File: config.mk
export PLATFORM = ihp-sg13g2
export DESIGN_NAME = atm_controlador_param
export DESIGN_NICKNAME = d
export VERILOG_FILES = /design/src/rtl/atm_controlador_param.sv
export SDC_FILE = /design/constraint.sdc
export NUM_CORES = 1
export LEC_CHECK = 0
export BUFFER_PORTS_ARGS = -buffer_cell sg13g2_buf_2
export CORE_ASPECT_RATIO = 1.4
export CORE_UTILIZATION = 45
export DETAILED_ROUTE_END_ITERATION = 10
export PLACE_DENSITY = 0.61
export SLEW_MARGIN = 0
export SYNTH_ARGS = -nofsm -noshare
export SYNTH_HDL_FRONTEND = slang
export SYNTH_SLANG_ARGS = --single-unit
File: constraint.sdc
create_clock -name i_clk -period 5 [get_ports i_clk]
set_input_delay 1 -clock i_clk [delete_from_list [all_inputs] [get_ports i_clk]]
set_output_delay 1 -clock i_clk [all_outputs]
set_load 0.02 [all_outputs]
File: src/rtl/atm_controlador_param.sv
// ATM session controller: card detect, serial PIN check with attempt
// lockout, one deposit or withdrawal per session, foreign-card fee,
// inactivity timeout and saturating deposits.
module atm_controlador_param #(
   parameter int unsigned PIN_DIGITS      = 4,
   parameter int unsigned DIGIT_W         = 4,
   parameter int unsigned BAL_W           = 64,
   parameter int unsigned MONTO_W         = 32,
   parameter int unsigned MAX_INTENTOS    = 3,
   parameter int unsigned TIMEOUT_CYC     = 1000,
   parameter int unsigned COMISION        = 2,
   parameter logic [63:0] BALANCE_INICIAL = 64'd1000
) (
   input  logic                          i_clk,
   input  logic                          i_reset,
   input  logic                          i_tarjeta_recibida,
   input  logic                          i_tipo_de_tarjeta,
   input  logic [PIN_DIGITS*DIGIT_W-1:0] i_pin,
   input  logic [DIGIT_W-1:0]            i_digito,
   input  logic                          i_digito_stb,
   input  logic                          i_tipo_trans,
   input  logic [MONTO_W-1:0]            i_monto,
   input  logic                          i_monto_stb,
   output logic [BAL_W-1:0]              o_balance,
   output logic                          o_balance_actualizado,
   output logic                          o_entregar_dinero,
   output logic                          o_fondos_insuficientes,
   output logic                          o_pin_incorrecto,
   output logic                          o_advertencia,
   output logic                          o_bloqueo
);

   localparam int unsigned PIN_W = PIN_DIGITS * DIGIT_W;
   localparam int unsigned CNT_W = $clog2(PIN_DIGITS + 1);
   localparam int unsigned ATT_W = $clog2(MAX_INTENTOS + 1);
   localparam int unsigned TO_W  = $clog2(TIMEOUT_CYC + 1);
   localparam int unsigned EXT_W = BAL_W + 1;

   typedef enum logic [2:0] {
      S_ESPERA  = 3'd0,
      S_PIN     = 3'd1,
      S_TRANS   = 3'd2,
      S_FIN     = 3'd3,
      S_BLOQUEO = 3'd4
   } state_t;

   state_t             r_state, w_state_nxt;
   logic [CNT_W-1:0]   r_cnt, w_cnt_nxt;
   logic [PIN_W-1:0]   r_shift, w_shift_nxt;
   logic [ATT_W-1:0]   r_att, w_att_nxt;
   logic [TO_W-1:0]    r_to, w_to_nxt;
   logic [BAL_W-1:0]   r_bal, w_bal_nxt;
   logic               r_act, w_act_nxt;
   logic               r_ent, w_ent_nxt;
   logic               r_fon, w_fon_nxt;
   logic               r_pinc, w_pinc_nxt;
   logic               r_adv, w_adv_nxt;
   logic               r_blo, w_blo_nxt;

   logic               w_dig_acc, w_mon_acc, w_stb_acc, w_last, w_match;
   logic               w_timeout, w_in_session;
   logic [PIN_W-1:0]   w_shift_in;
   logic [ATT_W-1:0]   w_att_inc;
   logic [EXT_W-1:0]   w_sum, w_cost;

   // Strobe qualification, PIN compare and arithmetic shared by both comb blocks
   always_comb begin
      w_in_session = (r_state == S_PIN) || (r_state == S_TRANS);
      w_dig_acc    = (r_state == S_PIN)   && i_tarjeta_recibida && i_digito_stb;
      w_mon_acc    = (r_state == S_TRANS) && i_tarjeta_recibida && i_monto_stb;
      w_stb_acc    = w_dig_acc || w_mon_acc;
      w_last       = w_dig_acc && (r_cnt == CNT_W'(PIN_DIGITS - 1));
      w_shift_in   = PIN_W'({r_shift, i_digito});
      w_match      = (w_shift_in == i_pin);
      w_att_inc    = r_att + ATT_W'(1);
      w_timeout    = w_in_session && i_tarjeta_recibida && !w_stb_acc &&
                     (r_to == TO_W'(TIMEOUT_CYC - 1));
      w_sum        = {1'b0, r_bal} + EXT_W'(i_monto);
      w_cost       = EXT_W'(i_monto) + (i_tipo_de_tarjeta ? EXT_W'(0) : EXT_W'(COMISION));
   end

   // State register
   always_ff @(posedge i_clk) begin
      if (i_reset) r_state <= S_ESPERA;
      else         r_state <= w_state_nxt;
   end

   // Next-state logic
   always_comb begin
      w_state_nxt = r_state;
      case (r_state)
         S_ESPERA: if (i_tarjeta_recibida) w_state_nxt = S_PIN;
         S_PIN: begin
            if (!i_tarjeta_recibida)                                   w_state_nxt = S_ESPERA;
            else if (w_last && w_match)                                w_state_nxt = S_TRANS;
            else if (w_last && (w_att_inc == ATT_W'(MAX_INTENTOS)))    w_state_nxt = S_BLOQUEO;
            else if (w_timeout)                                        w_state_nxt = S_FIN;
         end
         S_TRANS: begin
            if (!i_tarjeta_recibida)       w_state_nxt = S_ESPERA;
            else if (w_mon_acc || w_timeout) w_state_nxt = S_FIN;
         end
         S_FIN:     if (!i_tarjeta_recibida) w_state_nxt = S_ESPERA;
         S_BLOQUEO: w_state_nxt = S_BLOQUEO;
         default:   w_state_nxt = S_ESPERA;
      endcase
   end

   // Next values of datapath registers and registered outputs
   always_comb begin
      w_cnt_nxt   = r_cnt;
      w_shift_nxt = r_shift;
      w_att_nxt   = r_att;
      w_adv_nxt   = r_adv;
      w_blo_nxt   = r_blo;
      w_bal_nxt   = r_bal;
      w_act_nxt   = 1'b0;
      w_ent_nxt   = 1'b0;
      w_fon_nxt   = 1'b0;
      w_pinc_nxt  = 1'b0;
      w_to_nxt    = '0;
      case (r_state)
         S_ESPERA: begin
            w_cnt_nxt   = '0;
            w_shift_nxt = '0;
         end
         S_PIN: begin
            if (!i_tarjeta_recibida) begin
               w_cnt_nxt   = '0;
               w_shift_nxt = '0;
            end else if (w_dig_acc) begin
               w_shift_nxt = w_shift_in;
               if (w_last) begin
                  w_cnt_nxt = '0;
                  if (w_match) begin
                     w_att_nxt = '0;
                     w_adv_nxt = 1'b0;
                  end else begin
                     w_pinc_nxt = 1'b1;
                     w_att_nxt  = w_att_inc;
                     if (w_att_inc == ATT_W'(MAX_INTENTOS - 1)) w_adv_nxt = 1'b1;
                     if (w_att_inc == ATT_W'(MAX_INTENTOS))     w_blo_nxt = 1'b1;
                  end
               end else begin
                  w_cnt_nxt = r_cnt + CNT_W'(1);
               end
            end
         end
         S_TRANS: begin
            if (w_mon_acc) begin
               if (i_tipo_trans) begin
                  w_bal_nxt = w_sum[BAL_W] ? '1 : w_sum[BAL_W-1:0];
                  w_act_nxt = 1'b1;
               end else if (w_cost <= {1'b0, r_bal}) begin
                  w_bal_nxt = r_bal - BAL_W'(w_cost);
                  w_act_nxt = 1'b1;
                  w_ent_nxt = 1'b1;
               end else begin
                  w_fon_nxt = 1'b1;
               end
            end
         end
         default: ;
      endcase
      // Idle counter restarts on state entry and on every accepted strobe
      if (w_in_session && (w_state_nxt == r_state) && !w_stb_acc)
         w_to_nxt = r_to + TO_W'(1);
   end

   // Datapath and output registers
   always_ff @(posedge i_clk) begin
      if (i_reset) begin
         r_cnt   <= '0;
         r_shift <= '0;
         r_att   <= '0;
         r_to    <= '0;
         r_bal   <= BAL_W'(BALANCE_INICIAL);
         r_act   <= 1'b0;
         r_ent   <= 1'b0;
         r_fon   <= 1'b0;
         r_pinc  <= 1'b0;
         r_adv   <= 1'b0;
         r_blo   <= 1'b0;
      end else begin
         r_cnt   <= w_cnt_nxt;
         r_shift <= w_shift_nxt;
         r_att   <= w_att_nxt;
         r_to    <= w_to_nxt;
         r_bal   <= w_bal_nxt;
         r_act   <= w_act_nxt;
         r_ent   <= w_ent_nxt;
         r_fon   <= w_fon_nxt;
         r_pinc  <= w_pinc_nxt;
         r_adv   <= w_adv_nxt;
         r_blo   <= w_blo_nxt;
      end
   end

   assign o_balance              = r_bal;
   assign o_balance_actualizado  = r_act;
   assign o_entregar_dinero      = r_ent;
   assign o_fondos_insuficientes = r_fon;
   assign o_pin_incorrecto       = r_pinc;
   assign o_advertencia          = r_adv;
   assign o_bloqueo              = r_blo;

endmodule

==> results of run 1 <==
[through the flow]
step	cells	setup WS, ns
after detailed placement	2143	0.315
after floorplan	2135	1.52
after global placement	2143	0.365
final	2172	0.594
after CTS	2172	0.637
after global routing	2172	0.300
[state kept, by name, summed over array words and instances, names as in the netlist]
signal	cells
r_cnt	3
o_advertencia	1
r_state	3
o_bloqueo	1
o_balance_actualizado	1
r_to	10
o_entregar_dinero	1
o_pin_incorrecto	1
o_fondos_insuficientes	1
o_balance	64
r_att	2
r_shift	12
[power by group through the flow]
stage          registers [mW]  clock network, mW  logic [mW]
2_1_floorplan            1.09                  0       0.193
3_5_place_dp             1.09                  0       0.245
5_1_grt                  1.08              0.801       0.276
4_1_cts                  1.08              0.772       0.246
3_3_place_gp             1.09                  0       0.243
6_report                 1.08              0.758       0.250
[placed cells by master (no fill, tap or decap), types with 32 or more instances in the layout]
cell,synthesis,final
sg13g2_a21o_1,52,52
sg13g2_nor2_1,185,185
sg13g2_tiehi,1,100
sg13g2_nand2b_1,41,41
sg13g2_nor3_1,78,78
sg13g2_or2_1,35,35
sg13g2_xnor2_1,109,109
sg13g2_a22oi_1,46,46
sg13g2_dfrbpq_1,100,100
sg13g2_buf_1,177,163
sg13g2_a21oi_1,174,174
sg13g2_nor4_1,32,32
sg13g2_a221oi_1,81,81
sg13g2_nand4_1,59,59
sg13g2_and2_1,51,51
sg13g2_nand3_1,96,96
sg13g2_inv_1,91,103
sg13g2_o21ai_1,194,194
sg13g2_buf_2,57,131
sg13g2_nand2_1,154,154
[tightest hold or removal path: cells and delay by family (launching register included)]
| kind | cells | cell delay, ns |
|---|---|---|
| buffers and inverters | 1 | 0.03 |
| DFF | 1 | 0.18 |
| and+or+nand+nor | 1 | 0.03 |
[logic make-up (layout without fill, tap and decap cells)]
logic type,Yosys count,after routing,share of synthesized area [%]
other,1,100,0.0302
flip-flops,100,100,20.4
multiplexers,12,12,0.906
AO/OA/AOI/OAI,559,559,24.3
buffers and inverters,378,415,13.9
AND/OR/NAND/NOR,854,854,32.5
XOR/XNOR,132,132,7.97
[worst paths after layout]
path	endpoint	cells after the start	slack, ns
max	o_balance[57]	17	0.59
min	r_cnt[2]	2	0.28
max reg2reg	o_balance[7]	17	1.25
min reg2reg	r_cnt[2]	2	0.28
[layer usage]
layer	part of all wire, %	GRT usage, %	vias to the layer above
Metal1	-	-	7305
Metal5	0	0	-
Metal3	41	16.3	733
Metal4	9.2	1.22	0
Metal2	50	29.1	7050
[Yosys cell counts, drive strengths merged]
master,count,share of area [%]
xnor2,109,6.6
xor2,23,1.4
buf,286,12
a22oi,46,2.1
and4,13,0.79
nor4,43,2.4
mux2,12,0.91
and2,51,1.9
nand3,96,3.6
a21oi,183,7.1
o21ai,194,7.3
nor3,84,3.4
nand3b,13,0.69
or3,20,1.1
nor2b,26,0.98
nor2,190,5.8
a21o,55,2.9
dfrbpq,100,20
or4,12,0.72
nand2,157,4.8
nand2b,42,1.6
nand4,59,2.7
inv,92,2.1
a221oi,81,4.9
tiehi,1,0.030
and3,13,0.69
or2,35,1.3
[layout make-up]
cell class	instances	area (sq um)
Clock buffer	17	749
Clock inverter	12	65.3
Fill cell	3336	27200
Inverter	92	503
Multi-Input combinational cell	1557	15800
Sequential cell	100	4900
Tie cell	100	726
Timing Repair Buffer	294	2370
==> metrics.sh, run 1 <==
ANTENNA_CELLS_INSERTED=0
MAXSLEWVIOLCOUNT=0
COMB_POWER_SHARE_PCT=12.0
FINALNETCOUNT=2221
CPMAXSTAGEDELAYCELL='sg13g2_nor4_1'
MAX_CAP_VIOL_COUNT=0
CRIT_CHAIN='buf_2 > nand4_1 > buf_1 > or3_1 > nor4_1 > nor4_1 > nor2b_1 > nand4_1 > a22oi_1 > nand4_1 > a21o_1 > a221oi_1 > a221oi_1 > buf_1 > or3_1 > o21ai_1 > a221oi_1'
WL_MICRONS=62000
SYNTH_SEQ_CELLS=100
METAL3WIRELENGTH_MICRONS=25300
POWER.SHARE.SWITCHING_PCT=20.9
DETAILED_PLACE.AREA_SQ_UM=24300
VIOLATIONS='fanout limit'
OUTCOME='complete, but fails checks'
SYNTH.DISTINCT_CELLS=40
POWER_DENSITY_nW_PER_UM2=83.1
WORSTSETUPSTARTPOINTTYPE='input pin'
POST_ROUTE_CELLS_DRIVE_ABOVE_1_SHARE_PCT=8.70
SYN_AVG_CELL_AREA_SQ_UM=11.8
P_INT_mW=1.65
PERIOD_NEEDED_NS=4.41
METAL2WIRELENGTH_MICRONS=31000
PATH_BUF_INV=3
NUMCTSBUFFERS=17
GRT_MAX_DEGREE=17
TOTAL_NEGATIVE_SLACK_FOR_SETUP_CHECKS_NS=0
NUM_VIAS=15100
RSZ0062_AT_GRT='false'
FINALWEIGHTEDCONGESTION=0.524
FMAXACHIEVABLE_MHz=227
TIMING.MAX_SLEW.REL_SLACK_PCT=78.0
DR.PASS1.ITERS=5
MAX-VDD-IR-DROP_mV=7.79
ROWS=71
OVERFLOW=0
DIE_AREA_SQ_UM=71000
GLOBAL_ROUTE_WIRE_LENGTH_BEFORE_REPAIR_MICRONS=95200
SYNTH.CELL_AREA_SQ_UM=24000
CTS_HOLD_BUF=0
FINAL_UTIL_PCT=48.0
VIA_COUNT_OF_THE_FIRST_GLOBAL_ROUTING_PASS=14200
AREAGROWTHSYNTHTOFINISH_PCT=4.45
SHARE_OF_THE_CYCLE_NEEDED_BY_THE_CRITICAL_PATH_AFTER_ROUTING_PCT=88.1
CP.REQUIRED_NS=5.16
TAP_CELLS=0
INITIAL_CORE_UTIL_PCT=45.9
CTS.CLK_SLEW.WORST_PATHS_NS=0.03
NET-SWITCHING-POWER_mW=0.435
WORST-SETUP-PATH-TYPE='in -> reg'
WORSTPATHARRIVAL_NS=4.56
HTREE_LEVELS=4
INITIALDRTVIOLATIONCOUNT=1271
FP.COREAREA_SQ_UM=52300
CP_SLOWEST_STAGE_DELAY_NS=0.49
GRTUSAGETOTAL_PCT=11.3
CTS_MAX_PATH_BUFFERS=2
CTS_TREE='done'
CTS.REPAIR.RESIZED=0
CPLARGESTDELAYFAMILY='simple AND/OR/NAND/NOR gates'
DIE_WIDTH_MICRONS=230
CTS_ROOT_BUFFER='sg13g2_buf_8'
WORST_HOLD_PATH_TYPE='reg -> reg'
LEAKAGE_nW=1770
INITIAL_ANTENNA_VIOLATION_COUNT=0
HOLD-WORST-SLACK_NS=0.278
POST-CTS-SETUP-BUFFERS=0
CP-END-KIND='register'
MIN_FROM='r_cnt[2]'
CLOCK-SINKS=100
TOTALPOWERFINAL_mW=2.09
PLACE.DETAILED.HPWL_MICRONS=50300
SEQUENTIALPOWERSHARE_PCT=51.7
CLK_LATENCY_NS=0.30
FINAL-SETUP-VIOL-COUNT=0
DESIGN.PORTCOUNT=129
CP-STARTPOINT='i_monto[6]'
CHIPHEIGHT_MICRONS=308
POST_DRT_WL_PER_CELL_MICRONS=28.5
REG2REG_FROM='o_balance[3]'
REPORT.FINAL.HOLD_VIOL_COUNT=0
DRV_FANOUT=1
SYNTH_WARNINGS=1
POSTSYNTHCELLCOUNT=2036
WORST-PATH-MAX-FANOUT=8
VIAS_PER_INST=6.95
ANTENNA_LEFT=0
POWER_FRAC_CLOCK_PCT=36.3
METAL4WIRELENGTH_MICRONS=5680
TIMING.CLOCK.SKEW_NS=0.00516
ROUTE.DETAILED.DRC=0
TIGHTESTPINTRANSITION_NS=0.552
SEQ_TOTAL_AREA_YOSYS_PCT=20.4
PLACE.PORT_BUFFERS=128
FINALINSTANCEAREA_SQ_UM=25100
Power figures use the tool's default switching activity.
==> run 2, diff against run 1 <==
==> constraint.sdc (replaced) <==
create_clock -name i_clk -period 5 [get_ports i_clk]
set_input_delay 0.75 -clock i_clk [delete_from_list [all_inputs] [get_ports i_clk]]
set_output_delay 0.75 -clock i_clk [all_outputs]
set_load 0.02 [all_outputs]
==> run 2 against run 1 <==
  * The run still ends with fanout limit unresolved
  * Non-clock buffer count up 2
  * Clock skew up 0.017 ns
  * Cell area is essentially flat
  * Power shrank 0.13%
  * Clock power is essentially flat
  * Sequential power hardly changed
  * Register-to-register slack improved by 0.20 ns
  * Via count is 0.42% lower
  * Combinational power is essentially flat
  * Fmax increased by 4.0%
  * Wire length is 0.44% higher
  * Critical path depth is 2 higher
  * Highest routed layer is now Metal5
==> metrics.sh, run 2 (synthesis results as in run 1) <==
ANTENNA_CELLS_INSERTED=0
FILLER_CELL_COUNT=3365
LAYOUT.CELLS.MOST_COMMON_LIST='194 x sg13g2_o21ai_1, 185 x sg13g2_nor2_1, 174 x sg13g2_a21oi_1, 166 x sg13g2_buf_1, 154 x sg13g2_nand2_1'
PLACE.DETAILED.HPWL_MICRONS=50900
MAX-VDD-IR-DROP_mV=4.88
LARGEST_REGISTER_FFS=64
CP_SLOWEST_STAGE_DELAY_NS=0.42
RSZ0062_AT_GRT='false'
FINALNETCOUNT=2223
INITIAL_ANTENNA_VIOLATION_COUNT=0
TOTAL_NEGATIVE_SLACK_FOR_SETUP_CHECKS_NS=0
DR.PASS1.ITERS=8
CP.REQUIRED_NS=5.17
OUTCOME='complete, but fails checks'
CRIT_CHAIN='buf_2 > nand4_1 > buf_1 > buf_1 > nor4_1 > buf_1 > and4_1 > o21ai_1 > mux2_1 > a221oi_1 > a21oi_1 > a221oi_1 > a21oi_1 > o21ai_1 > a221oi_1 > buf_1 > or3_1 > o21ai_1 > a221oi_1'
GLOBAL_ROUTE_WIRE_LENGTH_BEFORE_REPAIR_MICRONS=95900
TIMING.RR.END='o_balance[9]'
ROUTE.DETAILED.DRC=0
FINAL-SETUP-VIOL-COUNT=0
CTS_ROOT_BUFFER='sg13g2_buf_8'
FINAL_UTIL_PCT=48.0
LAYOUT_COMMONEST_CELL='sg13g2_o21ai_1'
VIA_COUNT_OF_THE_FIRST_GLOBAL_ROUTING_PASS=14200
CP-STARTPOINT='i_monto[6]'
WORST_HOLD_PATH_TYPE='reg -> reg'
INITIALDRTVIOLATIONCOUNT=1300
TIMING.CLOCK.SKEW_NS=0.0221
PLACE.PORT_BUFFERS=128
CLK_LATENCY_NS=0.32
PERIOD_NEEDED_NS=4.24
CPLARGESTDELAYFAMILY='compound AO/OA/AOI/OAI gates'
ANTENNA_LEFT=0
INITIAL_CORE_UTIL_PCT=45.9
DESIGN.PORTCOUNT=129
RRSETUPSLACK_NS=1.45
HTREE_LEVELS=4
MAX_CAP_VIOL_COUNT=0
CTS_HOLD_BUF=0
NUMCTSBUFFERS=17
WL_MICRONS=62300
WORST-SETUP-PATH-TYPE='in -> reg'
GRT_MAX_DEGREE=17
AREAGROWTHSYNTHTOFINISH_PCT=4.50
ENDPOINT='o_balance[57]'
METAL2WIRELENGTH_MICRONS=32400
ROWS=71
VIAS_PER_INST=6.91
OVERFLOW=0
LEAKAGE_nW=1770
TIGHTESTPINTRANSITION_NS=0.616
METAL4WIRELENGTH_MICRONS=4710
CHIPHEIGHT_MICRONS=308
FP.COREAREA_SQ_UM=52300
POST-CTS-SETUP-BUFFERS=0
PLACED_CELLS=2145
POWER_DENSITY_nW_PER_UM2=83.0
SHARE_OF_THE_CYCLE_NEEDED_BY_THE_CRITICAL_PATH_AFTER_ROUTING_PCT=84.8
CLOCK-SINKS=100
CTS_TREE='done'
POST_ROUTE_CELLS_DRIVE_ABOVE_1_SHARE_PCT=8.65
DIE_WIDTH_MICRONS=230
VIOLATIONS='fanout limit'
TAP_CELLS=0
MAXSLEWVIOLCOUNT=0
MIN_FROM='r_cnt[2]'
INSTANCES_NO_FILL=2174
FMAXACHIEVABLE_MHz=236
REG2REG_FROM='o_balance[0]'
CP-END-KIND='register'
CPMAXSTAGEDELAYCELL='sg13g2_a221oi_1'
CTS.CLK_SLEW.WORST_PATHS_NS=0.03
METAL3WIRELENGTH_MICRONS=25100
CTS.REPAIR.RESIZED=0
REPORT.FINAL.HOLD_VIOL_COUNT=0
DRV_FANOUT=1
FINALWEIGHTEDCONGESTION=0.523
NUM_VIAS=15000
CRIT_CELLS=19
DIE_AREA_SQ_UM=71000
GRTUSAGETOTAL_PCT=11.4
FF_TO_FF_PATH_DEPTH=16
PATH_BUF_INV=5
CTS_MAX_PATH_BUFFERS=2
WORSTSETUPSTARTPOINTTYPE='input pin'
WORST-PATH-MAX-FANOUT=8
TIMING.MAX_SLEW.REL_SLACK_PCT=75.4
WORSTPATHARRIVAL_NS=4.41
POST_DRT_WL_PER_CELL_MICRONS=28.6
[run 2: cell count changes in the layout (fill, tap and decap cells not counted)]
| cell | previous run | this run |
|---|---|---|
| sg13g2_buf_2 | 131 | 130 |
| sg13g2_buf_1 | 163 | 166 |
[run 2: tightest hold or removal path: cells and delay by family, from the launching register on]
family	cells	cell delay [ns]
flops	1	0.18
buf+inv	1	0.03
simple gates	1	0.04
[run 2: final cells by class]
type / count / area, sq um / area share (%)
Timing Repair Buffer: 296 / 2380 / 9.49
Inverter: 92 / 503 / 2.00
Clock buffer: 17 / 749 / 2.98
Tie cell: 100 / 726 / 2.89
Clock inverter: 12 / 65.3 / 0.260
Multi-Input combinational cell: 1557 / 15800 / 62.9
Sequential cell: 100 / 4900 / 19.5
[run 2: worst min-delay path by stage]
| stage | to | cells past startpoint |
|---|---|---|
| 6_report | r_cnt[2] | 2 |
| 5_1_grt | r_cnt[2] | 2 |
| 4_1_cts | r_cnt[2] | 2 |
| 3_5_place_dp | r_cnt[2] | 2 |
| 3_3_place_gp | r_cnt[2] | 2 |
| 2_1_floorplan | r_cnt[2] | 2 |
[run 2: metal layers]
metal   share of wire (%)  track usage, %
Metal2                 52            30.4
Metal3                 40            16.2
Metal4                7.6           0.436
Metal5               0.10               0
[run 2: where the power goes]
group / internal [mW] / switching, mW / total, mW
Combinational: 0.0854 / 0.164 / 0.250
Sequential: 1.08 / 0.00118 / 1.08
Clock: 0.487 / 0.266 / 0.755
[run 2: per-stage QoR]
stage,instance area [sq um],setup WS (ns),hold slack (ns),power (mW)
finish,25100,0.762,0.292,2.08
global route,25100,0.547,0.308,2.16
CTS,25100,0.828,0.293,2.09
detailed placement,24300,0.496,0.285,1.33
global placement,24300,0.531,0.267,1.33
floorplan,24800,1.77,0.255,1.28
